==> config.mk <==
export PLATFORM = ihp-sg13g2
export DESIGN_NAME = sipo_frame_rx
export DESIGN_NICKNAME = d
export VERILOG_FILES = /design/src/rtl/sipo_frame_rx.sv
export SDC_FILE = /design/constraint.sdc
export NUM_CORES = 1
export LEC_CHECK = 0
export BUFFER_PORTS_ARGS = -buffer_cell sg13g2_buf_4
export CAP_MARGIN = 0
export CORE_MARGIN = 35
export CORE_UTILIZATION = 60
export CTS_CLUSTER_SIZE = 7
export DETAILED_ROUTE_END_ITERATION = 10
export PLACE_DENSITY_LB_ADDON = 0.25
export SLEW_MARGIN = 15
export SYNTH_ARGS = -nofsm -noshare
export SYNTH_HDL_FRONTEND = slang
export SYNTH_SLANG_ARGS = --single-unit
==> constraint.sdc <==
create_clock -name clk -period 2 [get_ports clk]
set_input_delay 0.4 -clock clk [delete_from_list [all_inputs] [get_ports clk]]
set_output_delay 0.4 -clock clk [all_outputs]
set_load 0.01 [all_outputs]
==> src/rtl/sipo_frame_rx.sv <==
//------------------------------------------------------------------------------
// sipo_frame_rx : LSB-first serial frame receiver (start/data/parity/stop)
//                 with a one-word valid/ready holding register.
// Revision      : 1.0
//------------------------------------------------------------------------------
`default_nettype none

module sipo_frame_rx #(
  parameter int WIDTH     = 4,
  parameter int PARITY_EN = 1
) (
  input  logic             clk,
  input  logic             rst,
  input  logic             serial_in,
  input  logic             bit_en,
  output logic [WIDTH-1:0] data_out,
  output logic             data_valid,
  input  logic             data_ready,
  output logic             parity_err,
  output logic             frame_err,
  output logic             overrun,
  output logic [7:0]       frame_count
);

  localparam int CW = (WIDTH > 2) ? $clog2(WIDTH) : 1;

  typedef enum logic [1:0] {
    IDLE   = 2'd0,
    DATA   = 2'd1,
    PARITY = 2'd2,
    STOP   = 2'd3
  } state_t;

  state_t           state;
  state_t           state_nxt;
  logic [WIDTH-1:0] shreg;
  logic [CW-1:0]    cnt;
  logic             par_bit;

  logic             last_bit;
  logic             stop_eval;
  logic             bad_par;
  logic             good;
  logic             load;
  logic             drop;

  always_ff @(posedge clk) begin
    if (rst) state <= IDLE;
    else     state <= state_nxt;
  end

  always_comb begin
    state_nxt = state;
    last_bit  = (cnt == CW'(WIDTH - 1));
    if (bit_en) begin
      case (state)
        IDLE:    if (serial_in) state_nxt = DATA;
        DATA:    if (last_bit)  state_nxt = (PARITY_EN != 0) ? PARITY : STOP;
        PARITY:  state_nxt = STOP;
        STOP:    state_nxt = IDLE;
        default: state_nxt = IDLE;
      endcase
    end
  end

  // Frame verdict in STOP: stop-bit error outranks parity error.
  always_comb begin
    stop_eval = bit_en && (state == STOP);
    bad_par   = (PARITY_EN != 0) && ((^shreg) != par_bit);
    good      = stop_eval && !serial_in && !bad_par;
    load      = good && (!data_valid || data_ready);
    drop      = good && data_valid && !data_ready;
  end

  always_ff @(posedge clk) begin
    if (rst) begin
      shreg       <= '0;
      cnt         <= '0;
      par_bit     <= 1'b0;
      data_out    <= '0;
      data_valid  <= 1'b0;
      frame_count <= 8'd0;
      parity_err  <= 1'b0;
      frame_err   <= 1'b0;
      overrun     <= 1'b0;
    end else begin
      parity_err <= stop_eval && !serial_in && bad_par;
      frame_err  <= stop_eval && serial_in;
      overrun    <= drop;

      if (bit_en) begin
        case (state)
          IDLE:   if (serial_in) cnt <= '0;
          DATA: begin
            shreg <= {serial_in, shreg[WIDTH-1:1]};
            cnt   <= cnt + 1'b1;
          end
          PARITY: par_bit <= serial_in;
          default: ;
        endcase
      end

      if (load) begin
        data_out   <= shreg;
        data_valid <= 1'b1;
        if (frame_count != 8'hFF) frame_count <= frame_count + 8'd1;
      end else if (data_valid && data_ready) begin
        data_valid <= 1'b0;
      end
    end
  end

endmodule

`default_nettype wire
==> ihp-sg13g2_excerpts/config.mk <==
# Some lines of ihp-sg13g2/config.mk
# A value set with ?= is a default, which the design's own settings replace.
export DONT_USE_CELLS += \
sg13g2_lgcp_1 \
sg13g2_sighold \
sg13g2_slgcp_1 \
sg13g2_dfrbp_2
export IO_PLACER_V ?= Metal2
export IO_PLACER_H ?= Metal3
export MIN_ROUTING_LAYER    ?= Metal2
export MAX_ROUTING_LAYER    ?= Metal5
==> ihp-sg13g2_excerpts/tech.lef <==
# Some lines of ihp-sg13g2/lef/sg13g2_tech.lef
LAYER Metal2
  TYPE ROUTING ;
  DIRECTION VERTICAL ;
  PITCH 0.48 ;
  WIDTH 0.20 ;
END Metal2
LAYER Metal3
  TYPE ROUTING ;
  DIRECTION HORIZONTAL ;
  PITCH 0.42 ;
  WIDTH 0.20 ;
END Metal3
LAYER Metal4
  TYPE ROUTING ;
  DIRECTION VERTICAL ;
  PITCH 0.48 ;
  WIDTH 0.20 ;
END Metal4
LAYER Metal5
  TYPE ROUTING ;
  DIRECTION HORIZONTAL ;
  PITCH 0.42 ;
  WIDTH 0.20 ;
END Metal5
# Some lines of ihp-sg13g2/lef/sg13g2_stdcell.lef
SITE CoreSite
  CLASS CORE ;
  SIZE 0.48 BY 3.78 ;
END CoreSite
==> ihp-sg13g2_excerpts/setRC.tcl <==
# Some lines of ihp-sg13g2/setRC.tcl
# Resistance in kohm and capacitance in pF, per um of wire. Final timing uses extracted values instead.
set_layer_rc -layer Metal2 -resistance 2.53519E-03 -capacitance 1.69121E-04
set_layer_rc -layer Metal3 -resistance 1.54329E-03 -capacitance 1.82832E-04
set_layer_rc -layer Metal4 -resistance 6.31424E-04 -capacitance 1.66454E-04
set_layer_rc -layer Metal5 -resistance 6.84051E-04 -capacitance 8.57431E-05
set_wire_rc -signal -resistance 2.07259E-03 -capacitance 1.73072E-04
set_wire_rc -clock -resistance 2.48603E-03 -capacitance 1.44812E-04
==> ihp-sg13g2_excerpts/cells.lib <==
/* Excerpt of the cell library that the flow read, with its values unchanged. It holds, for a
   selection of cell families, the type with the most total area after synthesis (run 1). Some cells
   of the worst setup path after layout (run 1) are included. Delay tables are given for some arcs
   of that path, cut to the rows and columns near its slews and loads. Other cells, attributes and
   tables are omitted. */
/* ihp-sg13g2/lib/sg13g2_stdcell_typ_1p20V_25C.lib */
library (sg13g2_stdcell_typ_1p20V_25C) {
  delay_model : table_lookup;
  capacitive_load_unit (1,pf);
  leakage_power_unit : "1pW";
  time_unit : "1ns";
  voltage_unit : "1V";
  input_threshold_pct_fall : 50;
  input_threshold_pct_rise : 50;
  nom_temperature : 25;
  nom_voltage : 1.2;
  output_threshold_pct_fall : 50;
  output_threshold_pct_rise : 50;
  slew_lower_threshold_pct_fall : 20;
  slew_lower_threshold_pct_rise : 20;
  slew_upper_threshold_pct_fall : 80;
  slew_upper_threshold_pct_rise : 80;
  operating_conditions (sg13g2_stdcell_typ_1p20V_25C) {
    process : 1;
    temperature : 25;
    voltage : 1.2;
  }
  lu_table_template (TIMING_DELAY_7x7ds1) {
    variable_1 : input_net_transition;
    variable_2 : total_output_net_capacitance;
  }
  cell (sg13g2_a21oi_1) {
    area : 9.072;
    cell_leakage_power : 114.477;
    pin (Y) {
      direction : "output";
      function : "!((A1*A2)+B1)";
    }
    pin (A1) {
      direction : "input";
      capacitance : 0.00301392;
    }
    pin (A2) {
      direction : "input";
      capacitance : 0.00304949;
    }
    pin (B1) {
      direction : "input";
      capacitance : 0.00287829;
    }
  }
  cell (sg13g2_buf_1) {
    area : 7.2576;
    pin (X) {
      direction : "output";
      function : "A";
      timing () {
        related_pin : "A";
        timing_sense : positive_unate;
        timing_type : combinational;
        cell_rise (TIMING_DELAY_7x7ds1) {
          index_1 ("0.0186, 0.0966");
          index_2 ("0.0234, 0.039");
          values ( \
            "0.115315, 0.158891", \
            "0.149228, 0.192875" \
          );
        }
      }
    }
    pin (A) {
      direction : "input";
      capacitance : 0.00226339;
    }
  }
  cell (sg13g2_dfrbpq_1) {
    area : 48.9888;
    cell_leakage_power : 510.516;
    pin (Q) {
      direction : "output";
      function : "IQ";
      timing () {
        related_pin : "CLK";
        timing_sense : non_unate;
        timing_type : rising_edge;
        cell_rise (TIMING_DELAY_7x7ds1) {
          index_1 ("0.0186, 0.0966");
          index_2 ("0.0234, 0.039");
          values ( \
            "0.221556, 0.264872", \
            "0.259702, 0.303134" \
          );
        }
      }
    }
    pin (CLK) {
      direction : "input";
      capacitance : 0.00276968;
    }
    pin (D) {
      direction : "input";
      capacitance : 0.00141962;
    }
    pin (RESET_B) {
      direction : "input";
      capacitance : 0.00508666;
    }
    ff (IQ,IQN) {
      clear : "RESET_B'";
      clocked_on : "CLK";
      next_state : "D";
    }
  }
  cell (sg13g2_nand2_1) {
    area : 7.2576;
    cell_leakage_power : 81.2456;
    pin (Y) {
      direction : "output";
      function : "!(A*B)";
    }
    pin (A) {
      direction : "input";
      capacitance : 0.00288593;
    }
    pin (B) {
      direction : "input";
      capacitance : 0.00297812;
    }
  }
  cell (sg13g2_nand3_1) {
    area : 9.072;
    pin (Y) {
      direction : "output";
      function : "!(A*B*C)";
      timing () {
        related_pin : "B";
        timing_sense : negative_unate;
        timing_type : combinational;
        cell_fall (TIMING_DELAY_7x7ds1) {
          index_1 ("0.0966, 0.174");
          index_2 ("0.001, 0.0234");
          values ( \
            "0.0793009, 0.223065", \
            "0.0964369, 0.254611" \
          );
        }
      }
    }
    pin (A) {
      direction : "input";
      capacitance : 0.00287977;
    }
    pin (B) {
      direction : "input";
      capacitance : 0.00300949;
    }
    pin (C) {
      direction : "input";
      capacitance : 0.00297917;
    }
  }
  cell (sg13g2_nor3_1) {
    area : 9.072;
    cell_leakage_power : 95.0841;
    pin (Y) {
      direction : "output";
      function : "!(A+B+C)";
    }
    pin (A) {
      direction : "input";
      capacitance : 0.00301098;
    }
    pin (B) {
      direction : "input";
      capacitance : 0.00302226;
    }
    pin (C) {
      direction : "input";
      capacitance : 0.00289876;
    }
  }
  cell (sg13g2_nor4_1) {
    area : 10.8864;
    pin (Y) {
      direction : "output";
      function : "!(A+B+C+D)";
      timing () {
        related_pin : "C";
        timing_sense : negative_unate;
        timing_type : combinational;
        cell_rise (TIMING_DELAY_7x7ds1) {
          index_1 ("0.174, 0.3294, 0.6408");
          index_2 ("0.001, 0.0234");
          values ( \
            "0.138547, 0.414868", \
            "0.163263, 0.464243", \
            "0.196513, 0.553397" \
          );
        }
      }
    }
    pin (A) {
      direction : "input";
      capacitance : 0.00298675;
    }
    pin (B) {
      direction : "input";
      capacitance : 0.003003;
    }
    pin (C) {
      direction : "input";
      capacitance : 0.00297233;
    }
    pin (D) {
      direction : "input";
      capacitance : 0.00283259;
    }
  }
}
Cells and area after synthesis (run 1), for the excerpt's cell types
cells by type
  cell type         number  total area (um2)
  dfrbpq_1          25      1224.7
  a21oi_1           17      154.2
  nand2_1           19      137.9
  nor3_1            8       72.6
  nand3_1           5       45.4
  buf_1             5       36.3
  nor4_1            3       32.7
  other types (22)  55      606.0
  total             137     2309.7

Cell delays on the worst setup path of the routed design (run 1)
Extracted parasitics: loads include the wires, and delays are computed at the effective capacitance, not at the whole load.

start of the path
  path type = reg2reg
  clock arrival at the launching flip-flop = 0.2103 ns

arcs
  cell type  pins    edges       wire delay to the input (ns)  slew at the input (ns)  fanout  load (pF)  arc delay (ns)
  dfrbpq_1   CLK->Q  rise->rise  0.0000                        0.0823                  7       0.0279     0.2650
  nand3_1    A->Y    rise->fall  0.0005                        0.1190                  7       0.0262     0.2442
  nor4_1     C->Y    fall->rise  0.0004                        0.2357                  1       0.0057     0.2080
  mux2_2     A1->X   rise->rise  0.0001                        0.1729                  6       0.0257     0.1930
  buf_1      A->X    rise->rise  0.0002                        0.0746                  7       0.0278     0.1517
  nand3_1    B->Y    rise->fall  0.0002                        0.1191                  1       0.0039     0.1036
  a221oi_1   A2->Y   fall->rise  0.0000                        0.0690                  1       0.0032     0.1580

end of the path
  arrival = 1.5350 ns
  data required time = 2.0661 ns
  slack = 0.5311 ns

==> qor.yml, run 1 <==
cts:
  clock-sinks: 25
  cts_setup_buffers: 0
  cts_hold_buffers: 0
  ctsResizeCount: 0
  cts_tree: "done"
  numCtsBuffers: 5
  clk_latency_ns: 0.21
  clk_transition_reported_paths_ns: 0.08
  cts-root-buf: "buf_2"
  h-tree-depth: 2
  cts.path.max_buffers: 2
routing:
  firstDrtPassIters: 4
  ant_nets: 0
  wl_per_cell_um: 21.0
  vias_per_cell: 5.63
  wl_um: 3980
  drtIter0Drc: 99
  drc: 0
  vias: 1070
die:
  design.core.area_mm2: 0.00351
  rows: 15
  nWellTaps: 0
  dieWidth_um: 132
  die_height_um: 132
  die-area_mm2: 0.0174
  num_io_pins: 21
  start_util_pct: 65.8
critical_path:
  cpPeakStageDelay_ns: 0.26
  crit_type: "reg -> reg"
  end_kind: "register"
  cp_max_fo: 7
  crit_path_frequent_cell: "nand3_1"
  crit_family: "simple AND/OR/NAND/NOR gates"
  required_ns: 2.07
  cp-start-kind: "register"
  cp.depth: 6
  reg2reg_depth: 6
  crit_path_top_delay_cell: "dfrbpq_1"
  cp_cell_sequence: "nand3_1 -> nor4_1 -> mux2_2 -> buf_1 -> nand3_1 -> a221oi_1"
  crit_buf_inv: 1
  crit_arrival_ns: 1.54
yosys:
  syn-cell-area_mm2: 0.00231
  synth-seq-cells: 25
  syn_inst: 137
  synth.distinct_cells: 29
  ys_seq_area_share_pct: 53.0
  synthFlopType: "dfrbpq_1"
  avgSynthCellArea_um2: 16.9
  ys_warn_count: 1
grt:
  grt_pass1_vias: 1047
  use_metal2_pct: 7.82
  grt-busiest-layer: "Metal2"
  overflow: 0
  grt_max_degree: 9
  metal3_usage_pct: 5.32
  antenna_found_initial: 0
  grt_use_total_pct: 3.22
  grt_use_metal4_pct: 0
  grt_pass1_wl_um: 6440
place:
  dp_slack_ns: 0.357
  place_area_mm2: 0.00277
  portBuffers: 20
  globalplace.congestion: 0.485
  detailed_place_hpwl_um: 3290
  dp_cells: 182
finish:
  nets: 194
  areaGrowthSynthToFinish_pct: 22.4
  most-common-layout-cells: "dfrbpq_1 (25), tiehi (25), buf_4 (20)"
  multi_input_area_um2: 991
  diodes: 0
  nFillCells: 153
  drive_above_1_share_pct: 14.7
  postLayoutCellArea_mm2: 0.00283
  regArea_mm2: 0.00122
  final_cells: 190
sta:
  tns_ns: 0
  drv_fanout: 0
  fmax_mhz: 681
  maxSlewViolCount: 0
  whs_ns: 0.319
  worst_slack_ns: 0.531
  hold_viol: 0
  slew_headroom_pct: 90.6
  period_minus_slack_ns: 1.47
  finalSetupViolCount: 0
  period_share_pct: 73.4
  worstMarginPinSlew_ns: 0.236
  rsz0062_at_grt: "no"
  fin_skew_ns: 0.0138
job:
  drv_cap: 0
hold_path:
  hold_depth: 2
  hp-class: "reg -> reg"
outcome:
  outcome: "finished clean"
power:
  power_density_mw_per_mm2: 304
  peakVddDrop_v: 0.00199
  leakage_nw: 57.8
==> cell families after synthesis <==
kind of cell / after synthesis / synth area share (%)
AO/OA/AOI/OAI: 27 / 10.9
XOR/XNOR: 5 / 3.14
buffers and inverters: 11 / 3.77
flip-flops: 25 / 53.0
multiplexers: 5 / 4.08
other: 1 / 0.314
AND/OR/NAND/NOR: 63 / 24.7
==> area by class of cell <==
cell class                      instances  area share (%)
Clock inverter                          3           0.578
Sequential cell                        25            43.3
Tie cell                               25            6.42
Timing Repair Buffer                   27            12.1
Clock buffer                            5            1.60
Multi-Input combinational cell        100            35.0
Inverter                                5           0.963
==> power by group <==
part,switching [W],internal [W]
Combinational,0.0000181,0.00000969
Clock,0.000103,0.0000548
Sequential,0.00000239,0.000672
Total,0.000124,0.000737
==> metrics by stage <==
step | power, W | utilization (%)
after detailed placement | 0.000716 | 78.8
after CTS | 0.000865 | 80.5
after global routing | 0.000884 | 80.5
final | 0.000860 | 80.5
after floorplan | 0.000707 | -
after global placement | 0.000715 | 78.8
==> layer usage <==
layer / routed length [µm] / part of all wire (%) / vias up
Metal1: - / - / 574
Metal2: 2110 / 53 / 462
Metal3: 1720 / 43 / 34
Metal4: 146 / 3.7 / 0
Metal5: 0 / 0 / -
==> cells in the mapped netlist, types with 2 or more instances <==
cell type  instances  share of area [%]
nand3b_1           2                1.1
inv_1              5                1.2
o21ai_1            8                3.1
nand2_1           19                6.0
nor3_1             8                3.1
a21oi_1           17                6.7
or4_1              2                1.3
mux2_2             2                1.7
xnor2_1            4                2.5
nor2b_1            6                2.4
and4_1             2                1.3
buf_1              5                1.6
nor2_1             9                2.8
nand3_1            5                2.0
mux2_1             3                2.4
dfrbpq_1          25                 53
nor4_1             3                1.4
==> sequential cells by signal, summed over array words and instances, names as in the netlist, 2 cells and up <==
| name | cells |
|---|---|
| cnt | 2 |
| data_out | 4 |
| frame_count | 8 |
| shreg | 4 |
| state | 2 |
==> worst reg2reg max path: cells and delay by family (launching register included) <==
family	cells	stage delay (ns)
compound gates	1	0.16
buf+inv	1	0.15
flops	1	0.26
mux	1	0.19
simple gates	3	0.55
==> worst paths after layout <==
check	start	endpoint	slack, ns
setup / recovery	state[1]	frame_count[5]	0.53
hold reg to reg	data_valid	overrun	0.32
hold / removal	data_valid	overrun	0.32
setup reg to reg	state[1]	frame_count[5]	0.53
(Power assumes the default switching activity.)
==> run 2: changes to the inputs <==
--- a/config.mk
+++ b/config.mk
@@ -5,10 +5,11 @@
 export SDC_FILE = /design/constraint.sdc
 export NUM_CORES = 1
 export LEC_CHECK = 0
+export ABC_AREA = 1
 export BUFFER_PORTS_ARGS = -buffer_cell sg13g2_buf_4
 export CAP_MARGIN = 0
 export CORE_MARGIN = 35
-export CORE_UTILIZATION = 60
+export CORE_UTILIZATION = 56
 export CTS_CLUSTER_SIZE = 7
 export DETAILED_ROUTE_END_ITERATION = 10
 export PLACE_DENSITY_LB_ADDON = 0.25
==> constraint.sdc (replaced) <==
create_clock -name clk -period 1.4 [get_ports clk]
set_input_delay 0.28 -clock clk [delete_from_list [all_inputs] [get_ports clk]]
set_output_delay 0.28 -clock clk [all_outputs]
set_load 0.01 [all_outputs]
==> run 2 against run 1 <==
  * Worst hold slack got worse by 0.11 ns
  * Highest routed layer unchanged
  * Wire length increased by 8.9%
  * Largest cell class unchanged
  * Sequential power increased by 45%
  * Largest power group unchanged
==> qor.yml, run 2 <==
yosys:
  synth-seq-cells: 25  # unchanged
  post-synth-top-count-cell: "dfrbpq_1"
  synth_top_area_cell: "dfrbpq_1"
  synth_mux_area_share_pct: 0  # -4.1 points
  ys_warn_count: 1  # unchanged
  syn_inst: 157  # +15%
  synthFlopType: "dfrbpq_1"
  avgSynthCellArea_um2: 14.8  # -12%
  yosys.area_share.simple_pct: 27.2  # +2.4 points
  synth_common_cells: "dfrbpq_1 (25), inv_1 (22), nor2_1 (21)"
  yosysTopAreaCellShare_pct: 52.7  # -0.29 points
  synth_compound_area_share_pct: 10.9  # -0.060 points
  ys_seq_area_share_pct: 52.7  # -0.29 points
  synth.distinct_cells: 24  # -17%
  netlist_top_cells_area: "dfrbpq_1 (53%), nor2_1 (6.6%), a21oi_1 (5.9%)"
  synth_comb_area_leader: "simple AND/OR/NAND/NOR gates"
  syn-cell-area_mm2: 0.00232  # +0.55%
  synthXorXnorAreaFrac_pct: 1.25  # -1.9 points
cts:
  clk_transition_reported_paths_ns: 0.08  # about the same
  h-tree-depth: 2  # unchanged
  numCtsBuffers: 5  # unchanged
  cts.path.max_buffers: 2  # unchanged
  clk_latency_ns: 0.21  # about the same
  cts-root-buf: "buf_2"
  cts_tree: "done"
  clock-sinks: 25  # unchanged
  cts_hold_buffers: 0  # unchanged
routing:
  firstDrtPassIters: 4  # unchanged
  ant_nets: 0  # unchanged
  vias: 1135  # +6.1%
  wl_per_cell_um: 19.7  # -6.0%
  drc: 0  # unchanged
  drtIter0Drc: 55  # -44%
  wl_um: 4340  # +8.9%
  vias_per_cell: 5.16  # -8.4%
power:
  power_density_mw_per_mm2: 436  # +43%
  peakVddDrop_v: 0.00516  # +160%
  leakage_nw: 73.7  # +27%
grt:
  overflow: 0  # unchanged
  grt_pass1_vias: 1035  # -1.1%
  grt_pass1_wl_um: 6420  # -0.33%
  grt_use_total_pct: 3.24  # +0.023 points
  grt_max_degree: 9  # unchanged
  antenna_found_initial: 0  # unchanged
finish:
  final_cells: 220  # +16%
  nets: 224  # +15%
  largest_reg_flops: 8  # unchanged
  drive_above_1_share_pct: 19.5  # +4.8 points
  most-common-layout-cells: "inv_1 (25), dfrbpq_1 (25), tiehi (25)"
  areaGrowthSynthToFinish_pct: 25.9
  postLayoutCellArea_mm2: 0.00292  # +3.4%
  largest_registers: "frame_count (8), data_out (4), shreg (4)"
  top_register: "frame_count"
  diodes: 0  # unchanged
critical_path:
  cp_cell_sequence: "nand2_2 -> nor3_2 -> nand2_2 -> nor2b_2 -> nand2_2 -> nor2_2 -> nor2b_2 -> a21oi_1 -> nor2b_1"
  end_kind: "register"
  cpPeakStageDelay_ns: 0.24  # -0.02 ns
  crit_type: "reg -> reg"
  reg2reg_depth: 9  # +3
  crit_buf_inv: 0  # -1
  crit_path_top_delay_cell: "dfrbpq_1"
  crit_arrival_ns: 1.35  # -0.19 ns
  crit_path_frequent_cell: "nand2_2"
  ff2ff_setup_slack_ns: 0.13  # -0.40 ns
  crit_family: "simple AND/OR/NAND/NOR gates"
  cp_max_fo: 6  # -1
  cp-start-kind: "register"
  worstReg2RegEnd: "frame_count[0]"
  r2r_start: "frame_count[1]"
  required_ns: 1.48  # -0.59 ns
sta:
  period_minus_slack_ns: 1.27  # -0.201 ns
  period_share_pct: 90.6  # +17 points
  maxSlewViolCount: 0  # unchanged
  tns_ns: 0  # unchanged
  worstMarginPinSlew_ns: 0.201  # -0.0344 ns
  hold_viol: 0  # unchanged
  fmax_mhz: 789  # +16%
  drv_fanout: 0  # unchanged
  finalSetupViolCount: 0  # unchanged
  fin_skew_ns: 0.00566  # -0.00816 ns
  rsz0062_at_grt: "no"
  slew_headroom_pct: 92.0  # +1.4 points
die:
  dieWidth_um: 134  # +1.8%
  start_util_pct: 59.7  # -6.1 points
  num_io_pins: 21  # unchanged
  design.core.area_mm2: 0.00389  # +11%
  rows: 16  # +1
  die_height_um: 134  # +1.8%
  die-area_mm2: 0.0181  # +3.6%
  nWellTaps: 0  # unchanged
hold_path:
  hold_depth: 2  # unchanged
  worst_hold_path.endpoint: "data_valid"
  min_from: "rst"
  hp-class: "in -> reg"
place:
  portBuffers: 20  # unchanged
  globalplace.congestion: 0.479  # -1.2%
  place_area_mm2: 0.00281  # +1.6%
  detailed_place_hpwl_um: 3420  # +4.1%
  dp_cells: 205  # +13%
outcome:
  outcome: "finished clean"
job:
  drv_cap: 0  # unchanged
==> run 2: logic make-up (layout without fill, tap and decap cells) <==
logic type / Yosys count / in the layout
AO/OA/AOI/OAI: 27 / 27
XOR/XNOR: 2 / 2
other: 1 / 25
flip-flops: 25 / 25
buffers and inverters: 29 / 68
AND/OR/NAND/NOR: 73 / 73
==> run 2: timing repair <==
action                     CTS  global route
gates resized for setup      0             1
setup endpoints to repair    0             4
setup buffers                0             7
==> run 2: cell type report <==
class | count | area [µm²]
Sequential cell | 25 | 1220
Fill cell | 183 | 967
Multi-Input combinational cell | 102 | 913
Timing Repair Buffer | 34 | 394
Tie cell | 25 | 181
Inverter | 26 | 149
Clock buffer | 5 | 45.4
Clock inverter | 3 | 16.3
==> run 2: how the worst max path moves through the flow <==
stage                     slack [ns]            from             end  depth (start not counted)
after floorplan                 0.31          bit_en  frame_count[6]                          9
after global placement          0.11          bit_en  frame_count[6]                         10
after detailed placement        0.09          bit_en  frame_count[6]                         10
after CTS                       0.11        shreg[2]  frame_count[6]                          9
after global routing           0.008  frame_count[0]  frame_count[5]                         10
final                           0.13  frame_count[1]  frame_count[0]                          9
==> run 2: where the power goes <==
part | internal (W) | total (W) | switching (W)
clock network | 0.0000783 | 0.000229 | 0.000151
registers | 0.000970 | 0.000978 | 0.00000854
logic | 0.0000238 | 0.0000682 | 0.0000444
total | 0.00107 | 0.00128 | 0.000204
==> run 2: metrics by stage <==
stage               hold WS, ns  utilization, %  worst slack [ns]  total power (W)
floorplan                 0.265               -             0.315          0.00105
global placement          0.279            72.2             0.110          0.00106
detailed placement        0.282            72.2            0.0864          0.00107
CTS                       0.207            73.8             0.111          0.00128
global route              0.199            75.1           0.00769          0.00131
finish                    0.213            75.1             0.132          0.00128
==> run 2: per-layer routing <==
metal   GRT usage (%)  vias to the layer above  wire length (µm)
Metal1              -                      617                 -
Metal4              0                        0               145
Metal5              0                        -                 0
Metal2           8.57                      483              2410
Metal3           4.81                       35              1780
==> run 3: changes to the inputs <==
--- a/config.mk
+++ b/config.mk
@@ -5,7 +5,6 @@
 export SDC_FILE = /design/constraint.sdc
 export NUM_CORES = 1
 export LEC_CHECK = 0
-export ABC_AREA = 1
 export BUFFER_PORTS_ARGS = -buffer_cell sg13g2_buf_4
 export CAP_MARGIN = 0
 export CORE_MARGIN = 35
==> run 3 against run 2 <==
  * Final cell count is 11% lower
  * Worst setup slack better by 0.0059 ns
  * Maximum frequency is 0.47% higher
  * Critical path depth is 4 lower
  * Largest power group unchanged
==> qor.yml, run 3 (synthesis gave the netlist of run 1 again) <==
routing:
  wl_per_cell_um: 20.4  # +3.6%
  wl_um: 3980  # -8.2%
  firstDrtPassIters: 4  # unchanged
  ant_nets: 0  # unchanged
  vias_per_cell: 5.41  # +4.9%
  drtIter0Drc: 74  # +35%
  vias: 1055  # -7.0%
  drc: 0  # unchanged
power:
  p_seq_share_pct: 78.0  # +1.3 points
  switching_share_pct: 14.8  # -1.2 points
  p_switching_w: 0.000183  # -10%
  power_density_mw_per_mm2: 431  # -1.2%
  intPower_w: 0.00105  # -1.8%
  p_clk_share_pct: 18.7  # +0.7 points
  pwr-share-comb_pct: 3.3  # -2.0 points
  peakVddDrop_v: 0.00310  # -40%
  leakage_nw: 77.0  # +4.4%
place:
  place_area_mm2: 0.00280  # -0.26%
  globalplace.congestion: 0.496  # +3.6%
  portBuffers: 20  # unchanged
  dp_slack_ns: 0.0533  # -0.0331 ns
  detailed_place_hpwl_um: 3220  # -5.9%
  dp_cells: 187  # -8.8%
finish:
  postLayoutCellArea_mm2: 0.00286  # -2.0%
  most-common-layout-cells: "dfrbpq_1 (25), tiehi (25), buf_4 (20)"
  final_cells: 195  # -11%
  largest_registers: "frame_count (8), data_out (4), shreg (4)"
  areaGrowthSynthToFinish_pct: 24.0
  nets: 199  # -11%
  top_register: "frame_count"
  diodes: 0  # unchanged
  drive_above_1_share_pct: 14.4  # -5.2 points
  largest_reg_flops: 8  # unchanged
cts:
  clk_latency_ns: 0.20  # about the same
  numCtsBuffers: 5  # unchanged
  cts.path.max_buffers: 2  # unchanged
  clock-sinks: 25  # unchanged
  cts-root-buf: "buf_2"
  h-tree-depth: 2  # unchanged
  cts_setup_buffers: 0  # unchanged
  cts_hold_buffers: 0  # unchanged
  cts_tree: "done"
  ctsResizeCount: 0  # unchanged
  clk_transition_reported_paths_ns: 0.08  # about the same
sta:
  hold_viol: 0  # unchanged
  finalSetupViolCount: 0  # unchanged
  whs_ns: 0.290  # +0.0773 ns
  worstMarginPinSlew_ns: 0.188  # -0.0133 ns
  fmax_mhz: 792  # +0.47%
  period_share_pct: 90.1  # -0.42 points
  fin_skew_ns: 0.0101  # +0.00440 ns
  worst_slack_ns: 0.138  # +0.00593 ns
  rsz0062_at_grt: "no"
  tns_ns: 0  # unchanged
  drv_fanout: 0  # unchanged
  slew_headroom_pct: 92.5  # +0.53 points
  maxSlewViolCount: 0  # unchanged
  period_minus_slack_ns: 1.26  # -0.00593 ns
critical_path:
  cp-start-kind: "register"
  required_ns: 1.50  # +0.02 ns
  crit_path_start: "state[0]"
  cp_cell_sequence: "nand3_1 -> or4_1 -> mux2_2 -> nor3_2 -> mux2_1"
  end_kind: "register"
  crit_type: "reg -> reg"
  cpPeakStageDelay_ns: 0.25  # about the same
  crit_arrival_ns: 1.36  # about the same
  r2r_start: "state[0]"
  crit_path_top_delay_cell: "dfrbpq_1"
  cp_max_fo: 6  # unchanged
job:
  drv_cap: 0  # unchanged
die:
  die_height_um: 134  # -0.13%
  dieWidth_um: 134  # -0.13%
  die-area_mm2: 0.0180  # -0.27%
  nWellTaps: 0  # unchanged
  num_io_pins: 21  # unchanged
  design.core.area_mm2: 0.00386  # -0.75%
  start_util_pct: 59.8  # +0.12 points
  rows: 16  # unchanged
grt:
  grt_max_degree: 9  # unchanged
  overflow: 0  # unchanged
  antenna_found_initial: 0  # unchanged
  grt_pass1_wl_um: 6360  # -0.90%
  grt_pass1_vias: 1036  # +0.097%
  grt_use_total_pct: 3.18  # -0.061 points
hold_path:
  hp-class: "in -> reg"
  min_from: "data_ready"
outcome:
  outcome: "finished clean"
==> run 3: cell count changes in the layout (fill, tap and decap cells not counted), moves of 3 or more <==
cell,previous run,this run
nor2b_1,2,6
nand3_1,9,5
nor2b_2,3,0
nor2_1,21,9
mux2_1,0,3
xnor2_1,1,4
nand2_2,7,0
inv_2,4,0
inv_1,25,8
==> run 3: final cells by class <==
| cell class | count | area, µm² |
|---|---|---|
| clock buffers | 5 | 45.4 |
| clock inverters | 3 | 16.3 |
| fillers | 176 | 998 |
| inverters | 5 | 27.2 |
| multi-input cells | 100 | 991 |
| flip-flops and latches | 25 | 1220 |
| tie cells | 25 | 181 |
| repair buffers | 32 | 377 |
==> run 3: worst paths after layout <==
path | end | slack, ns | cells after the start
min reg2reg | data_out[0] | 0.32 | 2
min | overrun | 0.29 | 3
max reg2reg | frame_count[4] | 0.14 | 5
max | frame_count[4] | 0.14 | 5
==> run 3: per-stage QoR <==
stage | total power (W) | util, %
after floorplan | 0.00101 | -
final | 0.00123 | 74.2
after CTS | 0.00124 | 74.2
after global routing | 0.00127 | 74.2
after detailed placement | 0.00102 | 72.6
after global placement | 0.00102 | 72.6
==> run 3: layer usage <==
layer / wire length, µm / GRT usage, % / vias to the layer above / part of all wire (%)
Metal2: 2310 / 8.52 / 458 / 58
Metal5: 0 / 0 / - / 0
Metal3: 1570 / 4.63 / 15 / 40
Metal4: 97 / 0 / 0 / 2.4
Metal1: - / - / 582 / -
==> run 3: power groups by stage <==
stage / sequential (W) / combinational, W / clock (W)
floorplan: 0.000983 / 0.0000264 / 0
detailed placement: 0.000984 / 0.0000391 / 0
global placement: 0.000984 / 0.0000381 / 0
global route: 0.000959 / 0.0000462 / 0.000268
finish: 0.000963 / 0.0000407 / 0.000231
CTS: 0.000961 / 0.0000393 / 0.000244
==> run 3: worst max-delay path: cells and delay by family (launching register included) <==
kind | cells | cell delay, ns
and+or+nand+nor | 3 | 0.56
muxes | 2 | 0.35
DFF | 1 | 0.25
